--- config.mk ---
export PLATFORM = ihp-sg13g2
export DESIGN_NAME = writeback_stage
export DESIGN_NICKNAME = d
export VERILOG_FILES = /design/src/rtl/riscv_wb_pkg.sv /design/src/rtl/load_align.sv /design/src/rtl/writeback_stage.sv
export SDC_FILE = /design/constraint.sdc
export NUM_CORES = 1
export LEC_CHECK = 0
export ABC_AREA = 1
export BUFFER_PORTS_ARGS = -buffer_cell sg13g2_buf_4
export CORE_MARGIN = 20
export CORE_UTILIZATION = 50
export DETAILED_ROUTE_END_ITERATION = 8
export PLACE_DENSITY_LB_ADDON = 0.3
export SYNTH_ARGS = -nofsm -noshare
export SYNTH_HDL_FRONTEND = slang
export SYNTH_SLANG_ARGS = --single-unit
--- constraint.sdc ---
create_clock -name clk -period 1.1 [get_ports clk]
set_input_delay 0.165 -clock clk [delete_from_list [all_inputs] [get_ports clk]]
set_output_delay 0.165 -clock clk [all_outputs]
set_load 0.01 [all_outputs]
--- src/rtl/riscv_wb_pkg.sv ---
// Shared types for the writeback stage: source select, load size, FSM state,
// and the natural-alignment rule for loads.
package riscv_wb_pkg;

  typedef enum logic [1:0] {
    WB_ALU = 2'd0,
    WB_MEM = 2'd1,
    WB_PC4 = 2'd2,
    WB_IMM = 2'd3
  } wb_sel_e;

  typedef enum logic [1:0] {
    LS_B = 2'd0,
    LS_H = 2'd1,
    LS_W = 2'd2,
    LS_D = 2'd3
  } load_size_e;

  typedef enum logic {
    ST_IDLE     = 1'b0,
    ST_WAIT_MEM = 1'b1
  } wb_state_e;

  // Offset is zero-extended to 3 bits so the same rule serves XLEN 32 and 64.
  function automatic logic is_misaligned(load_size_e size, logic [2:0] off);
    logic mis;
    case (size)
      LS_B:    mis = 1'b0;
      LS_H:    mis = off[0];
      LS_W:    mis = |off[1:0];
      default: mis = |off;
    endcase
    return mis;
  endfunction

endpackage

--- src/rtl/load_align.sv ---
// Extracts a byte/half/word/double at a byte offset from an aligned XLEN-bit
// word and sign- or zero-extends it to XLEN. Purely combinational.
module load_align
  import riscv_wb_pkg::*;
#(
  parameter int XLEN  = 32,
  parameter int OFF_W = $clog2(XLEN / 8)
) (
  input  logic [XLEN-1:0]  i_data,
  input  logic [OFF_W-1:0] i_offset,
  input  load_size_e       i_size,
  input  logic             i_unsigned,
  output logic [XLEN-1:0]  o_data
);

  logic [XLEN-1:0] w_shifted;

  always_comb begin
    w_shifted = i_data >> {i_offset, 3'b000};
    case (i_size)
      LS_B:    o_data = i_unsigned ? XLEN'(w_shifted[7:0])  : XLEN'($signed(w_shifted[7:0]));
      LS_H:    o_data = i_unsigned ? XLEN'(w_shifted[15:0]) : XLEN'($signed(w_shifted[15:0]));
      LS_W:    o_data = i_unsigned ? XLEN'(w_shifted[31:0]) : XLEN'($signed(w_shifted[31:0]));
      default: o_data = w_shifted;
    endcase
  end

endmodule

--- src/rtl/writeback_stage.sv ---
// Pipelined writeback stage: selects the result source, waits for load data,
// and drives a registered single write port into the register file.
module writeback_stage
  import riscv_wb_pkg::*;
#(
  parameter int XLEN       = 32,
  parameter int REG_ADDR_W = 5
) (
  input  logic                  clk,
  input  logic                  rst,
  input  logic                  in_valid,
  output logic                  in_ready,
  input  logic [1:0]            in_wb_sel,
  input  logic                  in_reg_write,
  input  logic [REG_ADDR_W-1:0] in_rd,
  input  logic [XLEN-1:0]       in_alu_result,
  input  logic [XLEN-1:0]       in_pc_incre,
  input  logic [XLEN-1:0]       in_imm,
  input  logic [1:0]            in_load_size,
  input  logic                  in_load_unsigned,
  input  logic                  mem_rsp_valid,
  input  logic [XLEN-1:0]       mem_rsp_data,
  output logic                  rf_we,
  output logic [REG_ADDR_W-1:0] rf_waddr,
  output logic [XLEN-1:0]       rf_wdata,
  output logic                  pend_valid,
  output logic [REG_ADDR_W-1:0] pend_rd,
  output logic                  misalign_err,
  output logic                  stray_rsp
);

  localparam int OFF_W = $clog2(XLEN / 8);

  wb_state_e             r_state;
  wb_state_e             w_state_nxt;
  logic [REG_ADDR_W-1:0] r_rd;
  logic                  r_reg_write;
  load_size_e            r_size;
  logic                  r_unsigned;
  logic [OFF_W-1:0]      r_offset;

  wb_sel_e               w_sel;
  load_size_e            w_size;
  logic                  w_accept;
  logic                  w_misalign;
  logic [XLEN-1:0]       w_result;
  logic [XLEN-1:0]       w_load_data;

  assign w_sel      = wb_sel_e'(in_wb_sel);
  assign w_size     = load_size_e'(in_load_size);
  assign in_ready   = (r_state == ST_IDLE) & ~rst;
  assign w_accept   = in_valid & in_ready;
  assign w_misalign = is_misaligned(w_size, 3'(in_alu_result[OFF_W-1:0]));
  assign pend_valid = (r_state == ST_WAIT_MEM);
  assign pend_rd    = pend_valid ? r_rd : '0;

  always_comb begin
    case (w_sel)
      WB_PC4:  w_result = in_pc_incre;
      WB_IMM:  w_result = in_imm;
      default: w_result = in_alu_result;
    endcase
  end

  load_align #(
    .XLEN  (XLEN),
    .OFF_W (OFF_W)
  ) u_load_align (
    .i_data     (mem_rsp_data),
    .i_offset   (r_offset),
    .i_size     (r_size),
    .i_unsigned (r_unsigned),
    .o_data     (w_load_data)
  );

  always_comb begin
    w_state_nxt = r_state;
    case (r_state)
      ST_IDLE:     if (w_accept && w_sel == WB_MEM && !w_misalign) w_state_nxt = ST_WAIT_MEM;
      ST_WAIT_MEM: if (mem_rsp_valid) w_state_nxt = ST_IDLE;
      default:     w_state_nxt = ST_IDLE;
    endcase
  end

  always_ff @(posedge clk) begin
    if (rst) r_state <= ST_IDLE;
    else     r_state <= w_state_nxt;
  end

  // rf_waddr/rf_wdata only move on an actual write so they hold between pulses.
  always_ff @(posedge clk) begin
    if (rst) begin
      rf_we        <= 1'b0;
      rf_waddr     <= '0;
      rf_wdata     <= '0;
      misalign_err <= 1'b0;
      stray_rsp    <= 1'b0;
      r_rd         <= '0;
      r_reg_write  <= 1'b0;
      r_size       <= LS_B;
      r_unsigned   <= 1'b0;
      r_offset     <= '0;
    end else begin
      rf_we        <= 1'b0;
      misalign_err <= 1'b0;
      case (r_state)
        ST_IDLE: begin
          if (mem_rsp_valid) stray_rsp <= 1'b1;
          if (w_accept) begin
            if (w_sel == WB_MEM) begin
              r_rd         <= in_rd;
              r_reg_write  <= in_reg_write;
              r_size       <= w_size;
              r_unsigned   <= in_load_unsigned;
              r_offset     <= in_alu_result[OFF_W-1:0];
              misalign_err <= w_misalign;
            end else if (in_reg_write && in_rd != '0) begin
              rf_we    <= 1'b1;
              rf_waddr <= in_rd;
              rf_wdata <= w_result;
            end
          end
        end
        ST_WAIT_MEM: begin
          if (mem_rsp_valid && r_reg_write && r_rd != '0) begin
            rf_we    <= 1'b1;
            rf_waddr <= r_rd;
            rf_wdata <= w_load_data;
          end
        end
        default: ;
      endcase
    end
  end

endmodule

==> results of run 1 <==
==> worst max-delay path, delay by kind of cell, from the launching register on <==
| family | cells | cell delay, ns |
|---|---|---|
| simple gates | 5 | 0.41 |
| buf+inv | 3 | 0.27 |
| flops | 1 | 0.22 |
| compound gates | 1 | 0.07 |
==> layer usage <==
metal | track usage | up-vias | share of wire
Metal3 | 0.1821 | 268 | 0.42
Metal5 | 0 | - | 0.0011
Metal2 | 0.3114 | 2411 | 0.51
Metal1 | - | 2618 | -
Metal4 | 0.01034 | 5 | 0.071
==> stage by stage <==
step	hold slack [ns]	cells	utilization
floorplan	0.2692	660	-
global placement	0.2764	890	0.7633
finish	0.1237	914	0.8001
detailed placement	0.2868	890	0.7633
CTS	0.1085	906	0.7792
global route	0.09701	914	0.8001
==> flip-flops by register name, indices dropped and copies added (netlist names), 2 cells and up <==
name	flops
r_offset	2
r_size	2
r_rd	5
rf_waddr	5
rf_wdata	32
==> logic make-up after synthesis <==
logic type / count (synthesis) / synth area share
and+or+nand+nor: 280 / 0.3137
other: 1 / 0.0009872
buffers and inverters: 93 / 0.09971
AOI/OAI and AO/OA: 183 / 0.2391
DFF: 52 / 0.3465
==> power groups by stage <==
stage,logic (mW),registers (mW),clock network [mW]
floorplan,0.388,2.69,0
global placement,0.854,2.69,0
detailed placement,0.884,2.69,0
CTS,0.900,2.65,0.763
global route,1.03,2.66,0.826
finish,0.960,2.66,0.759
==> area by class of cell <==
| type | count | area (µm²) | share of cell area |
|---|---|---|---|
| multi-input cells | 463 | 4155 | 0.3664 |
| repair buffers | 289 | 3816 | 0.3365 |
| flip-flops and latches | 52 | 2564 | 0.2261 |
| tie cells | 52 | 377.4 | 0.03328 |
| inverters | 45 | 275.8 | 0.02432 |
| clock buffers | 9 | 130.6 | 0.01152 |
| clock inverters | 4 | 21.77 | 0.001920 |
==> cell usage after synthesis, types with 14 or more instances <==
cell and count:
sg13g2_nand2_1 118, sg13g2_dfrbpq_1 52, sg13g2_a21oi_1 110, sg13g2_inv_1 40
sg13g2_o21ai_1 43, sg13g2_nand3_1 47, sg13g2_buf_2 14, sg13g2_a21o_1 22
sg13g2_nor2_1 24, sg13g2_nor2b_1 46, sg13g2_buf_1 24, sg13g2_nor3_1 24
==> final timing paths <==
| kind | startpoint | to | cells past startpoint |
|---|---|---|---|
| worst max-delay path | r_offset[0]$_SDFFE_PP0P_ | rf_wdata[10]$_SDFFE_PP0P_ | 9 |
| worst max register to register | r_offset[0]$_SDFFE_PP0P_ | rf_wdata[10]$_SDFFE_PP0P_ | 9 |
| worst min register to register | stray_rsp$_SDFFE_PP0P_ | stray_rsp$_SDFFE_PP0P_ | 2 |
| worst min-delay path | mem_rsp_valid | stray_rsp$_SDFFE_PP0P_ | 3 |
==> what timing repair did <==
action                                 4_1_cts  5_1_grt
hold buffers                                 0        0
setup buffers                                3        8
endpoints found under the hold margin        0        0
setup endpoints to repair                   33       36
gates resized for setup                     12       51
pin swaps                                    0       17
==> tab_implementation.tex, run 1 <==
\begin{tabular}{lr}
\hline
Metric & Value \\
\hline
\multicolumn{2}{l}{\textbf{Status}} \\
\quad Status & finished, final reports clean \\
\multicolumn{2}{l}{\textbf{Placement}} \\
\quad Post-DP Area & between 0.01 and 0.015 mm² \\
\quad HPWL reported at the end of detailed placement & 20390 µm \\
\quad Post-place setup slack & -0.08829 ns \\
\quad Weighted congestion reported at the end of routability-driven placement & slightly above 0.6 \\
\quad Port Buf Inserts & around 190 \\
\multicolumn{2}{l}{\textbf{Floorplan}} \\
\quad Initial core utilization & 0.5187 \\
\quad Placement Rows & 31 \\
\quad Die H & roughly 160 µm \\
\quad Die Footprint & approximately 0.026 mm² \\
\quad Count of inserted tapcells & 0 \\
\quad Io pins & 190 \\
\quad Die Span X & approximately 160 µm \\
\quad Placeable Area & roughly 0.014 mm² \\
\multicolumn{2}{l}{\textbf{Critical path}} \\
\quad Critical path type & reg2reg \\
\quad Crit path max-delay cell type & sg13g2\_dfrbpq\_2 \\
\quad Top fanout value on the critical path & 8 \\
\quad Kind of capture point of the worst setup path & register \\
\quad CP Data Arrival Time & between 1 and 1.5 ns \\
\quad Crit path top cell by count & sg13g2\_nand3\_1 \\
\quad Biggest cell delay along the critical path & $\sim$0.22 ns \\
\quad Required time at the worst-slack endpoint & 1.22 ns \\
\quad Critical Path, Cell by Cell & inv\_2 > nand2\_1 > nand3\_1 > nand3\_1 > buf\_4 > buf\_8 > nand3\_1 > nand2\_1 > a21oi\_1 \\
\quad Startpoint kind of the worst setup timing path & register \\
\quad Reg2Reg Setup Slack & roughly 0.026 ns \\
\multicolumn{2}{l}{\textbf{Detailed routing}} \\
\quad Drt first pass iters & 7 \\
\quad Per-cell via count in the routed design & a little under 6 \\
\quad Routed length on Metal2 & roughly 12000 µm \\
\quad Routed Metal3 length & a little over 10000 µm \\
\quad Post-DR wirelength/cell & between 20 and 30 µm \\
\quad DRC violations left & 0 \\
\quad Iteration-0 DRC count of the detailed router & about 380 \\
\quad Post-detailed-routing wire length & 24370 µm \\
\quad Via total after detailed routing & roughly 5300 \\
\quad WL Metal4 & roughly 1700 µm \\
\quad Antenna violation net count after detailed routing & 0 \\
\multicolumn{2}{l}{\textbf{Synth}} \\
\quad Sequential-to-total area share from yosys stat & 0.3465 \\
\quad Mapped cell area & approximately 0.0074 mm² \\
\quad Most area-hungry cell type in the Yosys netlist & sg13g2\_dfrbpq\_1 \\
\quad Flops \& latches, synth & 52 \\
\quad Main synth FF type & sg13g2\_dfrbpq\_1 \\
\quad Mean post-synth cell area & around 12 µm² \\
\quad Number of warning messages in the yosys log & 1 \\
\quad Top cell type's share of synthesized area & 0.3465 \\
\quad Ranking of synthesized cells by area & sg13g2\_dfrbpq\_1, sg13g2\_a21oi\_1, sg13g2\_nand2\_1, sg13g2\_nand3\_1, sg13g2\_nor2b\_1 \\
\quad Synthesized instance count & 609 \\
\quad Number of library cell types mapped by synthesis & 24 \\
\multicolumn{2}{l}{\textbf{Timing}} \\
\quad Max Clock Skew & 0.01091 ns \\
\quad Tcrit/Tclk final & 0.9764 \\
\quad Setup-failing EPs final & 0 \\
\quad Max-slew headroom at the worst pin & 0.9123 \\
\quad Peak clock frequency supported by timing & $\sim$930 MHz \\
\quad RSZ-0062 raised after global routing & yes \\
\quad Final WS setup & 0.02598 ns \\
\quad Final-report hold violation count & 0 \\
\quad Worst-Margin Slew & about 0.22 ns \\
\quad Final sum of negative setup slack & 0 ns \\
\quad Max-slew violation total from the final report & 0 \\
\quad Pins over their fanout limit & 0 \\
\quad Crit path time final & approximately 1.1 ns \\
\multicolumn{2}{l}{\textbf{Global route}} \\
\quad Initial antenna violation count & 0 \\
\quad Remaining global-route overflow & 0 \\
\quad Via count of the first global-routing pass & slightly above 5000 \\
\quad Maximum number of pins on one net before global-route repair & 9 \\
\quad Global-route wire length before repair & approximately 36000 µm \\
\quad Total routing resource utilization after global routing & 0.1217 \\
\multicolumn{2}{l}{\textbf{Finish}} \\
\quad Commonest non-fill, non-tap cells in the layout & sg13g2\_buf\_4, sg13g2\_nand2\_1, sg13g2\_a21oi\_1, sg13g2\_buf\_1, sg13g2\_tiehi \\
\quad Most frequent standard cell in the layout excluding fill and tap cells & sg13g2\_buf\_4 \\
\quad Area growth syn-to-layout & 54.24\% \\
\quad Number of fill cells in the layout & 613 \\
\quad Net count of the finished layout & 1055 \\
\quad Fraction of final layout cells sized beyond drive strength 1 & 0.3184 \\
\quad Final antenna diode count & 0 \\
\quad Layout Cell Area excl Fill & between 0.01 and 0.015 mm² \\
\multicolumn{2}{l}{\textbf{Power and ir drop}} \\
\quad Net switching fraction of the power & 0.2056 \\
\quad Fraction of power consumed by sequential logic & 0.607 \\
\quad Max rail drop VDD & around 0.0078 V \\
\quad Total power divided by cell area & 385.9 mW/mm² \\
\quad Pleak & between 200 and 300 nW \\
\quad Internal Power & about 3.5 mW \\
\quad Switching pwr & between 0.8 and 0.9 mW \\
\quad Clock network power share & 0.173 \\
\quad Logic gate share of total power & 0.219 \\
\quad Pwr Total & 4.376 mW \\
\multicolumn{2}{l}{\textbf{CTS}} \\
\quad Longest Clk Path Bufs & 2 \\
\quad Clk Tree Root Cell & sg13g2\_buf\_4 \\
\quad Sinks on Clock Net & 52 \\
\quad Post-CTS clock slew at the launch and capture registers of the worst setup and hold paths & around 0.05 ns \\
\quad Clock latency on the worst-skew pair & between 0.2 and 0.25 ns \\
\quad Number of buffers created by CTS & 9 \\
\quad Number of H-tree levels & 3 \\
\quad TritonCTS clock tree & done \\
\multicolumn{2}{l}{\textbf{Job}} \\
\quad Max capacitance violation total & 0 \\
\multicolumn{2}{l}{\textbf{Hold path}} \\
\quad HP Class & in2reg \\
\hline
\end{tabular}
No activity file was read; power rests on OpenSTA's default activity.
==> run 2: changes to the inputs <==
--- a/config.mk
+++ b/config.mk
@@ -7,7 +7,7 @@
 export LEC_CHECK = 0
 export ABC_AREA = 1
 export BUFFER_PORTS_ARGS = -buffer_cell sg13g2_buf_4
-export CORE_MARGIN = 20
+export CORE_MARGIN = 24
 export CORE_UTILIZATION = 50
 export DETAILED_ROUTE_END_ITERATION = 8
 export PLACE_DENSITY_LB_ADDON = 0.3
==> tab_implementation.tex, run 2 (synthesis gave the netlist of run 1 again) <==
\begin{tabular}{lr}
\hline
Metric & Value \\
\hline
\multicolumn{2}{l}{\textbf{Timing}} \\
\quad Setup-failing EPs final & 38 (+38) \\
\quad Max Clock Skew & 0.01237 ns (+0.001457 ns) \\
\quad Pins over their fanout limit & 0 (unchanged) \\
\quad Peak clock frequency supported by timing & 838.6 MHz (-9.9\%) \\
\quad Worst-Margin Slew & 0.1914 ns (-0.02860 ns) \\
\quad Tcrit/Tclk final & 1.084 (+0.1077) \\
\quad Final sum of negative setup slack & -1.044 ns (-1.044 ns) \\
\quad Max-slew headroom at the worst pin & 0.9237 (+0.01141) \\
\quad Crit path time final & 1.192 ns (+0.1184 ns) \\
\quad RSZ-0062 raised after global routing & yes \\
\quad Final WS setup & -0.09246 ns (-0.1184 ns) \\
\quad Max-slew violation total from the final report & 0 (unchanged) \\
\quad Final-report hold violation count & 0 (unchanged) \\
\multicolumn{2}{l}{\textbf{CTS}} \\
\quad Longest Clk Path Bufs & 2 (unchanged) \\
\quad Post-CTS clock slew at the launch and capture registers of the worst setup and hold paths & 0.05 ns (about the same) \\
\quad Clock latency on the worst-skew pair & 0.25 ns (about the same) \\
\quad TritonCTS clock tree & done \\
\quad Sinks on Clock Net & 52 (unchanged) \\
\quad Clk Tree Root Cell & sg13g2\_buf\_4 \\
\quad Number of H-tree levels & 3 (unchanged) \\
\quad Hold buffers post-CTS & 0 (unchanged) \\
\quad Number of buffers created by CTS & 9 (unchanged) \\
\multicolumn{2}{l}{\textbf{Placement}} \\
\quad Post-DP Area & 0.01086 mm² (+0.35\%) \\
\quad Weighted congestion reported at the end of routability-driven placement & 0.5792 (-5.2\%) \\
\quad Port Buf Inserts & 189 (unchanged) \\
\quad Post-place setup slack & -0.06194 ns (+0.02636 ns) \\
\quad HPWL reported at the end of detailed placement & 21310 µm (+4.5\%) \\
\multicolumn{2}{l}{\textbf{Critical path}} \\
\quad Startpoint kind of the worst setup timing path & register \\
\quad Critical path type & reg2reg \\
\quad Kind of capture point of the worst setup path & register \\
\quad Top fanout value on the critical path & 7 (-1) \\
\quad Required time at the worst-slack endpoint & 1.21 ns (about the same) \\
\quad CP Data Arrival Time & 1.31 ns (+0.12 ns) \\
\multicolumn{2}{l}{\textbf{Power and ir drop}} \\
\quad Pwr Total & 4.435 mW (+1.3\%) \\
\quad Max rail drop VDD & 0.01036 V (+34\%) \\
\quad Pleak & 270.4 nW (-1.0\%) \\
\quad Total power divided by cell area & 382.4 mW/mm² (-0.91\%) \\
\multicolumn{2}{l}{\textbf{Finish}} \\
\quad Final antenna diode count & 0 (unchanged) \\
\quad Area taken by multi-input logic gates & 0.004206 mm² (+1.2\%) \\
\quad Layout Cell Area excl Fill & 0.01160 mm² (+2.3\%) \\
\quad Max reg flops & 32 (unchanged) \\
\quad Area growth syn-to-layout & 57.75\% \\
\quad Flip-flop and latch area & 0.002555 mm² (-0.35\%) \\
\quad Net count of the finished layout & 1059 (+0.38\%) \\
\quad Most frequent standard cell in the layout excluding fill and tap cells & sg13g2\_buf\_4 \\
\quad Commonest non-fill, non-tap cells in the layout & sg13g2\_buf\_4, sg13g2\_nand2\_1, sg13g2\_a21oi\_1, sg13g2\_tiehi, sg13g2\_dfrbpq\_1 \\
\quad Fraction of final layout cells sized beyond drive strength 1 & 0.3377 (+0.01931) \\
\quad Largest registers in the final layout & rf\_wdata: 32 flops, r\_rd: 5 flops, rf\_waddr: 5 flops \\
\quad Register with the most flip-flops & rf\_wdata \\
\quad Number of fill cells in the layout & 567 (-7.5\%) \\
\multicolumn{2}{l}{\textbf{Global route}} \\
\quad Via count of the first global-routing pass & 5182 (+1.7\%) \\
\quad Initial antenna violation count & 0 (unchanged) \\
\quad Maximum number of pins on one net before global-route repair & 9 (unchanged) \\
\quad Global-route wire length before repair & 36950 µm (+3.3\%) \\
\quad Remaining global-route overflow & 0 (unchanged) \\
\quad Total routing resource utilization after global routing & 0.1155 (-0.006188) \\
\multicolumn{2}{l}{\textbf{Detailed routing}} \\
\quad WL Metal4 & 2037 µm (+17\%) \\
\quad Antenna violation net count after detailed routing & 0 (unchanged) \\
\quad Drt first pass iters & 5 (-2) \\
\quad Routed length on Metal2 & 13280 µm (+7.3\%) \\
\quad Post-detailed-routing wire length & 26240 µm (+7.7\%) \\
\quad Via total after detailed routing & 5482 (+3.4\%) \\
\quad Iteration-0 DRC count of the detailed router & 482 (+27\%) \\
\quad Per-cell via count in the routed design & 5.972 (+2.9\%) \\
\quad Routed Metal3 length & 10830 µm (+5.9\%) \\
\quad DRC violations left & 0 (unchanged) \\
\quad Post-DR wirelength/cell & 28.59 µm (+7.2\%) \\
\multicolumn{2}{l}{\textbf{Floorplan}} \\
\quad Placeable Area & 0.01417 mm² (unchanged) \\
\quad Die Span X & 169.3 µm (+5.0\%) \\
\quad Io pins & 190 (unchanged) \\
\quad Die Footprint & 0.02865 mm² (+10\%) \\
\quad Placement Rows & 31 (unchanged) \\
\quad Count of inserted tapcells & 0 (unchanged) \\
\quad Initial core utilization & 0.5187 (unchanged) \\
\quad Die H & 169.3 µm (+5.0\%) \\
\multicolumn{2}{l}{\textbf{Job}} \\
\quad Max capacitance violation total & 0 (unchanged) \\
\multicolumn{2}{l}{\textbf{Status}} \\
\quad Status & finished, violations left \\
\quad Violations in the final reports & setup timing \\
\multicolumn{2}{l}{\textbf{Hold path}} \\
\quad HP Class & in2reg \\
\hline
\end{tabular}
## run 2: final cells by class
class                   count  area share
clock buffers               9     0.01126
clock inverters             4    0.001877
inverters                  45     0.02394
multi-input cells         463      0.3626
flip-flops and latches     52      0.2203
tie cells                  52     0.03254
repair buffers            293      0.3475
## run 2: stage by stage
step | hold WS [ns] | instances | util
after floorplan | 0.2692 | 660 | -
final | 0.1182 | 918 | 0.8182
after CTS | 0.1024 | 903 | 0.7802
after detailed placement | 0.2835 | 890 | 0.7660
after global routing | 0.1124 | 918 | 0.8182
after global placement | 0.2784 | 890 | 0.7660
## run 2: worst paths after layout
check,end,start,slack (ns),cells after the start
setup reg to reg,rf_wdata[26]$_SDFFE_PP0P_,pend_valid$_SDFF_PP0_,-0.09,9
hold / removal,stray_rsp$_SDFFE_PP0P_,mem_rsp_valid,0.12,3
setup / recovery,rf_wdata[26]$_SDFFE_PP0P_,pend_valid$_SDFF_PP0_,-0.09,9
hold reg to reg,stray_rsp$_SDFFE_PP0P_,stray_rsp$_SDFFE_PP0P_,0.30,2
## run 2: critical path, stage by stage (launching register included)
cell and delay (ns):
sg13g2_dfrbpq_2 0.22, sg13g2_buf_8 0.09, sg13g2_inv_4 0.03, sg13g2_nor3_2 0.12, sg13g2_nand2_2 0.12, sg13g2_buf_8 0.12, sg13g2_buf_2 0.10, sg13g2_a21oi_1 0.11
sg13g2_nand2_1 0.08, sg13g2_a21oi_1 0.08
## run 2: what timing repair did
action                                  in CTS  in global routing
gates resized for setup                     12                 77
pin swaps                                    1                 17
endpoints found under the setup margin      28                 48
hold endpoints to repair                     0                  0
setup buffers                                0                 15
## run 2: metal layers
layer / GRT usage / part of all wire / vias up
Metal1: - / - / 2628
Metal2: 0.2965 / 0.51 / 2508
Metal3: 0.1761 / 0.41 / 333
Metal4: 0.003298 / 0.078 / 13
Metal5: 0 / 0.0036 / -
## run 2: power by group
part / switching (mW) / internal (mW)
Clock: 0.448 / 0.313
Combinational: 0.449 / 0.568
Sequential: 0.0288 / 2.63
Total: 0.925 / 3.51
==> run 3: changes to the inputs <==
--- a/config.mk
+++ b/config.mk
@@ -7,8 +7,10 @@
 export LEC_CHECK = 0
 export ABC_AREA = 1
 export BUFFER_PORTS_ARGS = -buffer_cell sg13g2_buf_4
+export CELL_PAD_IN_SITES_DETAIL_PLACEMENT = 0
+export CELL_PAD_IN_SITES_GLOBAL_PLACEMENT = 2
 export CORE_MARGIN = 24
-export CORE_UTILIZATION = 50
+export CORE_UTILIZATION = 28
 export DETAILED_ROUTE_END_ITERATION = 8
 export PLACE_DENSITY_LB_ADDON = 0.3
 export SYNTH_ARGS = -nofsm -noshare
==> tab_implementation.tex, run 3 (synthesis gave the netlist of run 1 again) <==
\begin{tabular}{lr}
\hline
Metric & Value \\
\hline
\multicolumn{2}{l}{\textbf{Global route}} \\
\quad Initial antenna violation count & 0 (unchanged) \\
\quad Total routing resource utilization after global routing & 0.07725 (-0.03829) \\
\quad Global-route wire length before repair & 38250 µm (+3.5\%) \\
\quad Via count of the first global-routing pass & 5233 (+0.98\%) \\
\quad Remaining global-route overflow & 0 (unchanged) \\
\quad Maximum number of pins on one net before global-route repair & 9 (unchanged) \\
\multicolumn{2}{l}{\textbf{Power and ir drop}} \\
\quad Pwr Total & 4.793 mW (+8.1\%) \\
\quad Max rail drop VDD & 0.01531 V (+48\%) \\
\quad Pleak & 949.3 nW (+250\%) \\
\quad Total power divided by cell area & 415.1 mW/mm² (+8.5\%) \\
\multicolumn{2}{l}{\textbf{Timing}} \\
\quad Worst-Margin Slew & 0.2133 ns (+0.02189 ns) \\
\quad Peak clock frequency supported by timing & 869.1 MHz (+3.6\%) \\
\quad Pins over their fanout limit & 0 (unchanged) \\
\quad Crit path time final & 1.151 ns (-0.04179 ns) \\
\quad Max-slew violation total from the final report & 0 (unchanged) \\
\quad Final WS setup & -0.05067 ns (+0.04179 ns) \\
\quad Max Clock Skew & 0.003408 ns (-0.008960 ns) \\
\quad Final-report hold violation count & 0 (unchanged) \\
\quad Setup-failing EPs final & 16 (-58\%) \\
\quad RSZ-0062 raised after global routing & yes \\
\quad Tcrit/Tclk final & 1.046 (-0.03799) \\
\quad Max-slew headroom at the worst pin & 0.9149 (-0.008730) \\
\multicolumn{2}{l}{\textbf{CTS}} \\
\quad Number of H-tree levels & 3 (unchanged) \\
\quad Sinks on Clock Net & 52 (unchanged) \\
\quad Number of buffers created by CTS & 9 (unchanged) \\
\quad Longest Clk Path Bufs & 2 (unchanged) \\
\quad Clock latency on the worst-skew pair & 0.18 ns (-0.07 ns) \\
\quad Post-CTS clock slew at the launch and capture registers of the worst setup and hold paths & 0.03 ns (-0.02 ns) \\
\quad Clk Tree Root Cell & sg13g2\_buf\_8 \\
\quad TritonCTS clock tree & done \\
\multicolumn{2}{l}{\textbf{Finish}} \\
\quad Number of fill cells in the layout & 1670 (+190\%) \\
\quad Largest registers in the final layout & rf\_wdata: 32 flops, r\_rd: 5 flops, rf\_waddr: 5 flops \\
\quad Layout Cell Area excl Fill & 0.01155 mm² (-0.44\%) \\
\quad Net count of the finished layout & 1064 (+0.47\%) \\
\quad Area growth syn-to-layout & 57.06\% \\
\quad Commonest non-fill, non-tap cells in the layout & sg13g2\_buf\_4, sg13g2\_nand2\_1, sg13g2\_a21oi\_1, sg13g2\_buf\_1, sg13g2\_tiehi \\
\quad Most frequent standard cell in the layout excluding fill and tap cells & sg13g2\_buf\_4 \\
\quad Register with the most flip-flops & rf\_wdata \\
\quad Max reg flops & 32 (unchanged) \\
\quad Utilization of the core after routing & 0.4496 (-0.3686) \\
\quad Number of non-filler instances in the completed layout & 923 (+0.54\%) \\
\quad Fraction of final layout cells sized beyond drive strength 1 & 0.3099 (-0.02783) \\
\quad Final antenna diode count & 0 (unchanged) \\
\multicolumn{2}{l}{\textbf{Critical path}} \\
\quad Critical path type & reg2reg \\
\quad Top fanout value on the critical path & 8 (+1) \\
\quad Startpoint kind of the worst setup timing path & register \\
\quad Kind of capture point of the worst setup path & register \\
\quad CP Data Arrival Time & 1.21 ns (-0.10 ns) \\
\quad Required time at the worst-slack endpoint & 1.16 ns (-0.05 ns) \\
\multicolumn{2}{l}{\textbf{Floorplan}} \\
\quad Count of inserted tapcells & 0 (unchanged) \\
\quad Placement Rows & 42 (+35\%) \\
\quad Die H & 210.0 µm (+24\%) \\
\quad Io pins & 190 (unchanged) \\
\quad Placeable Area & 0.02568 mm² (+81\%) \\
\quad Die Span X & 210.0 µm (+24\%) \\
\quad Initial core utilization & 0.2863 (-0.2324) \\
\quad Die Footprint & 0.04412 mm² (+54\%) \\
\multicolumn{2}{l}{\textbf{Detailed routing}} \\
\quad Antenna violation net count after detailed routing & 0 (unchanged) \\
\quad DRC violations left & 0 (unchanged) \\
\quad Per-cell via count in the routed design & 5.283 (-12\%) \\
\quad Post-DR wirelength/cell & 27.86 µm (-2.5\%) \\
\quad Post-detailed-routing wire length & 25720 µm (-2.0\%) \\
\quad Iteration-0 DRC count of the detailed router & 185 (-62\%) \\
\quad Drt first pass iters & 4 (-1) \\
\quad Via total after detailed routing & 4876 (-11\%) \\
\multicolumn{2}{l}{\textbf{Hold path}} \\
\quad HP Class & in2reg \\
\multicolumn{2}{l}{\textbf{Placement}} \\
\quad Post-DP Area & 0.01097 mm² (+1.0\%) \\
\quad Port Buf Inserts & 189 (unchanged) \\
\quad Weighted congestion reported at the end of routability-driven placement & 0.5629 (-2.8\%) \\
\quad HPWL reported at the end of detailed placement & 22710 µm (+6.6\%) \\
\quad Post-place setup slack & -0.09699 ns (-0.03506 ns) \\
\quad Cell total after placement & 903 (+1.5\%) \\
\multicolumn{2}{l}{\textbf{Status}} \\
\quad Status & finished, violations left \\
\quad Violations in the final reports & setup timing \\
\multicolumn{2}{l}{\textbf{Job}} \\
\quad Max capacitance violation total & 0 (unchanged) \\
\hline
\end{tabular}
[run 3: cell types whose count changed in the layout (fill, tap and decap cells not counted), moves of 4 or more]
cell,previous run,this run
sg13g2_a21oi_2,15,7
sg13g2_a21oi_1,96,104
sg13g2_buf_1,43,57
sg13g2_buf_4,210,202
sg13g2_nand2_1,109,113
sg13g2_nand2_2,13,9
[run 3: stage by stage]
step,hold WS (ns),TNS [ns]
CTS,0.1518,-0.5507
finish,0.1781,-0.4567
global route,0.1619,-2.687
floorplan,0.2692,0
global placement,0.2766,-0.6782
detailed placement,0.2859,-0.9869
[run 3: final timing paths]
kind,from,endpoint,slack (ns),cells past startpoint
hold / removal,mem_rsp_valid,stray_rsp$_SDFFE_PP0P_,0.18,3
setup reg to reg,r_offset[0]$_SDFFE_PP0P_,rf_wdata[26]$_SDFFE_PP0P_,-0.05,10
hold reg to reg,r_reg_write$_SDFFE_PP0P_,r_reg_write$_SDFFE_PP0P_,0.29,2
setup / recovery,r_offset[0]$_SDFFE_PP0P_,rf_wdata[26]$_SDFFE_PP0P_,-0.05,10
[run 3: final cells by class]
cell class              count  area, µm²  area share
inverters                  45      270.3     0.02341
clock buffers               9      212.3     0.01838
repair buffers            298       3983      0.3449
multi-input cells         463       4130      0.3576
tie cells                  52      377.4     0.03268
clock inverters             4      21.77    0.001886
flip-flops and latches     52       2553      0.2211
[run 3: layer usage]
layer,global-route usage,wire (µm)
Metal2,0.1926,14090
Metal3,0.1229,11330
Metal4,0.0009846,295
Metal5,0,0
[run 3: critical path: stages (launching register included)]
cell and delay (ns):
sg13g2_dfrbpq_2 0.21, sg13g2_buf_8 0.08, sg13g2_nand2_2 0.03, sg13g2_nand3_1 0.15, sg13g2_nand3_1 0.11, sg13g2_buf_8 0.10, sg13g2_buf_16 0.07, sg13g2_buf_16 0.07
sg13g2_nand3_1 0.10, sg13g2_nand2_1 0.06, sg13g2_a21oi_1 0.06
[run 3: what timing repair did]
item,in CTS,in global routing
pin swaps,9,14
cloned,0,0
setup buffers,7,4
hold buffers,0,0
gates resized for setup,20,28
endpoints found under the setup margin,32,42
[run 3: power breakdown]
part           internal [mW]  switching (mW)  total (mW)
combinational          0.584           0.427        1.01
clock                  0.614           0.498        1.11
sequential              2.64          0.0282        2.67
total                   3.84           0.953        4.79
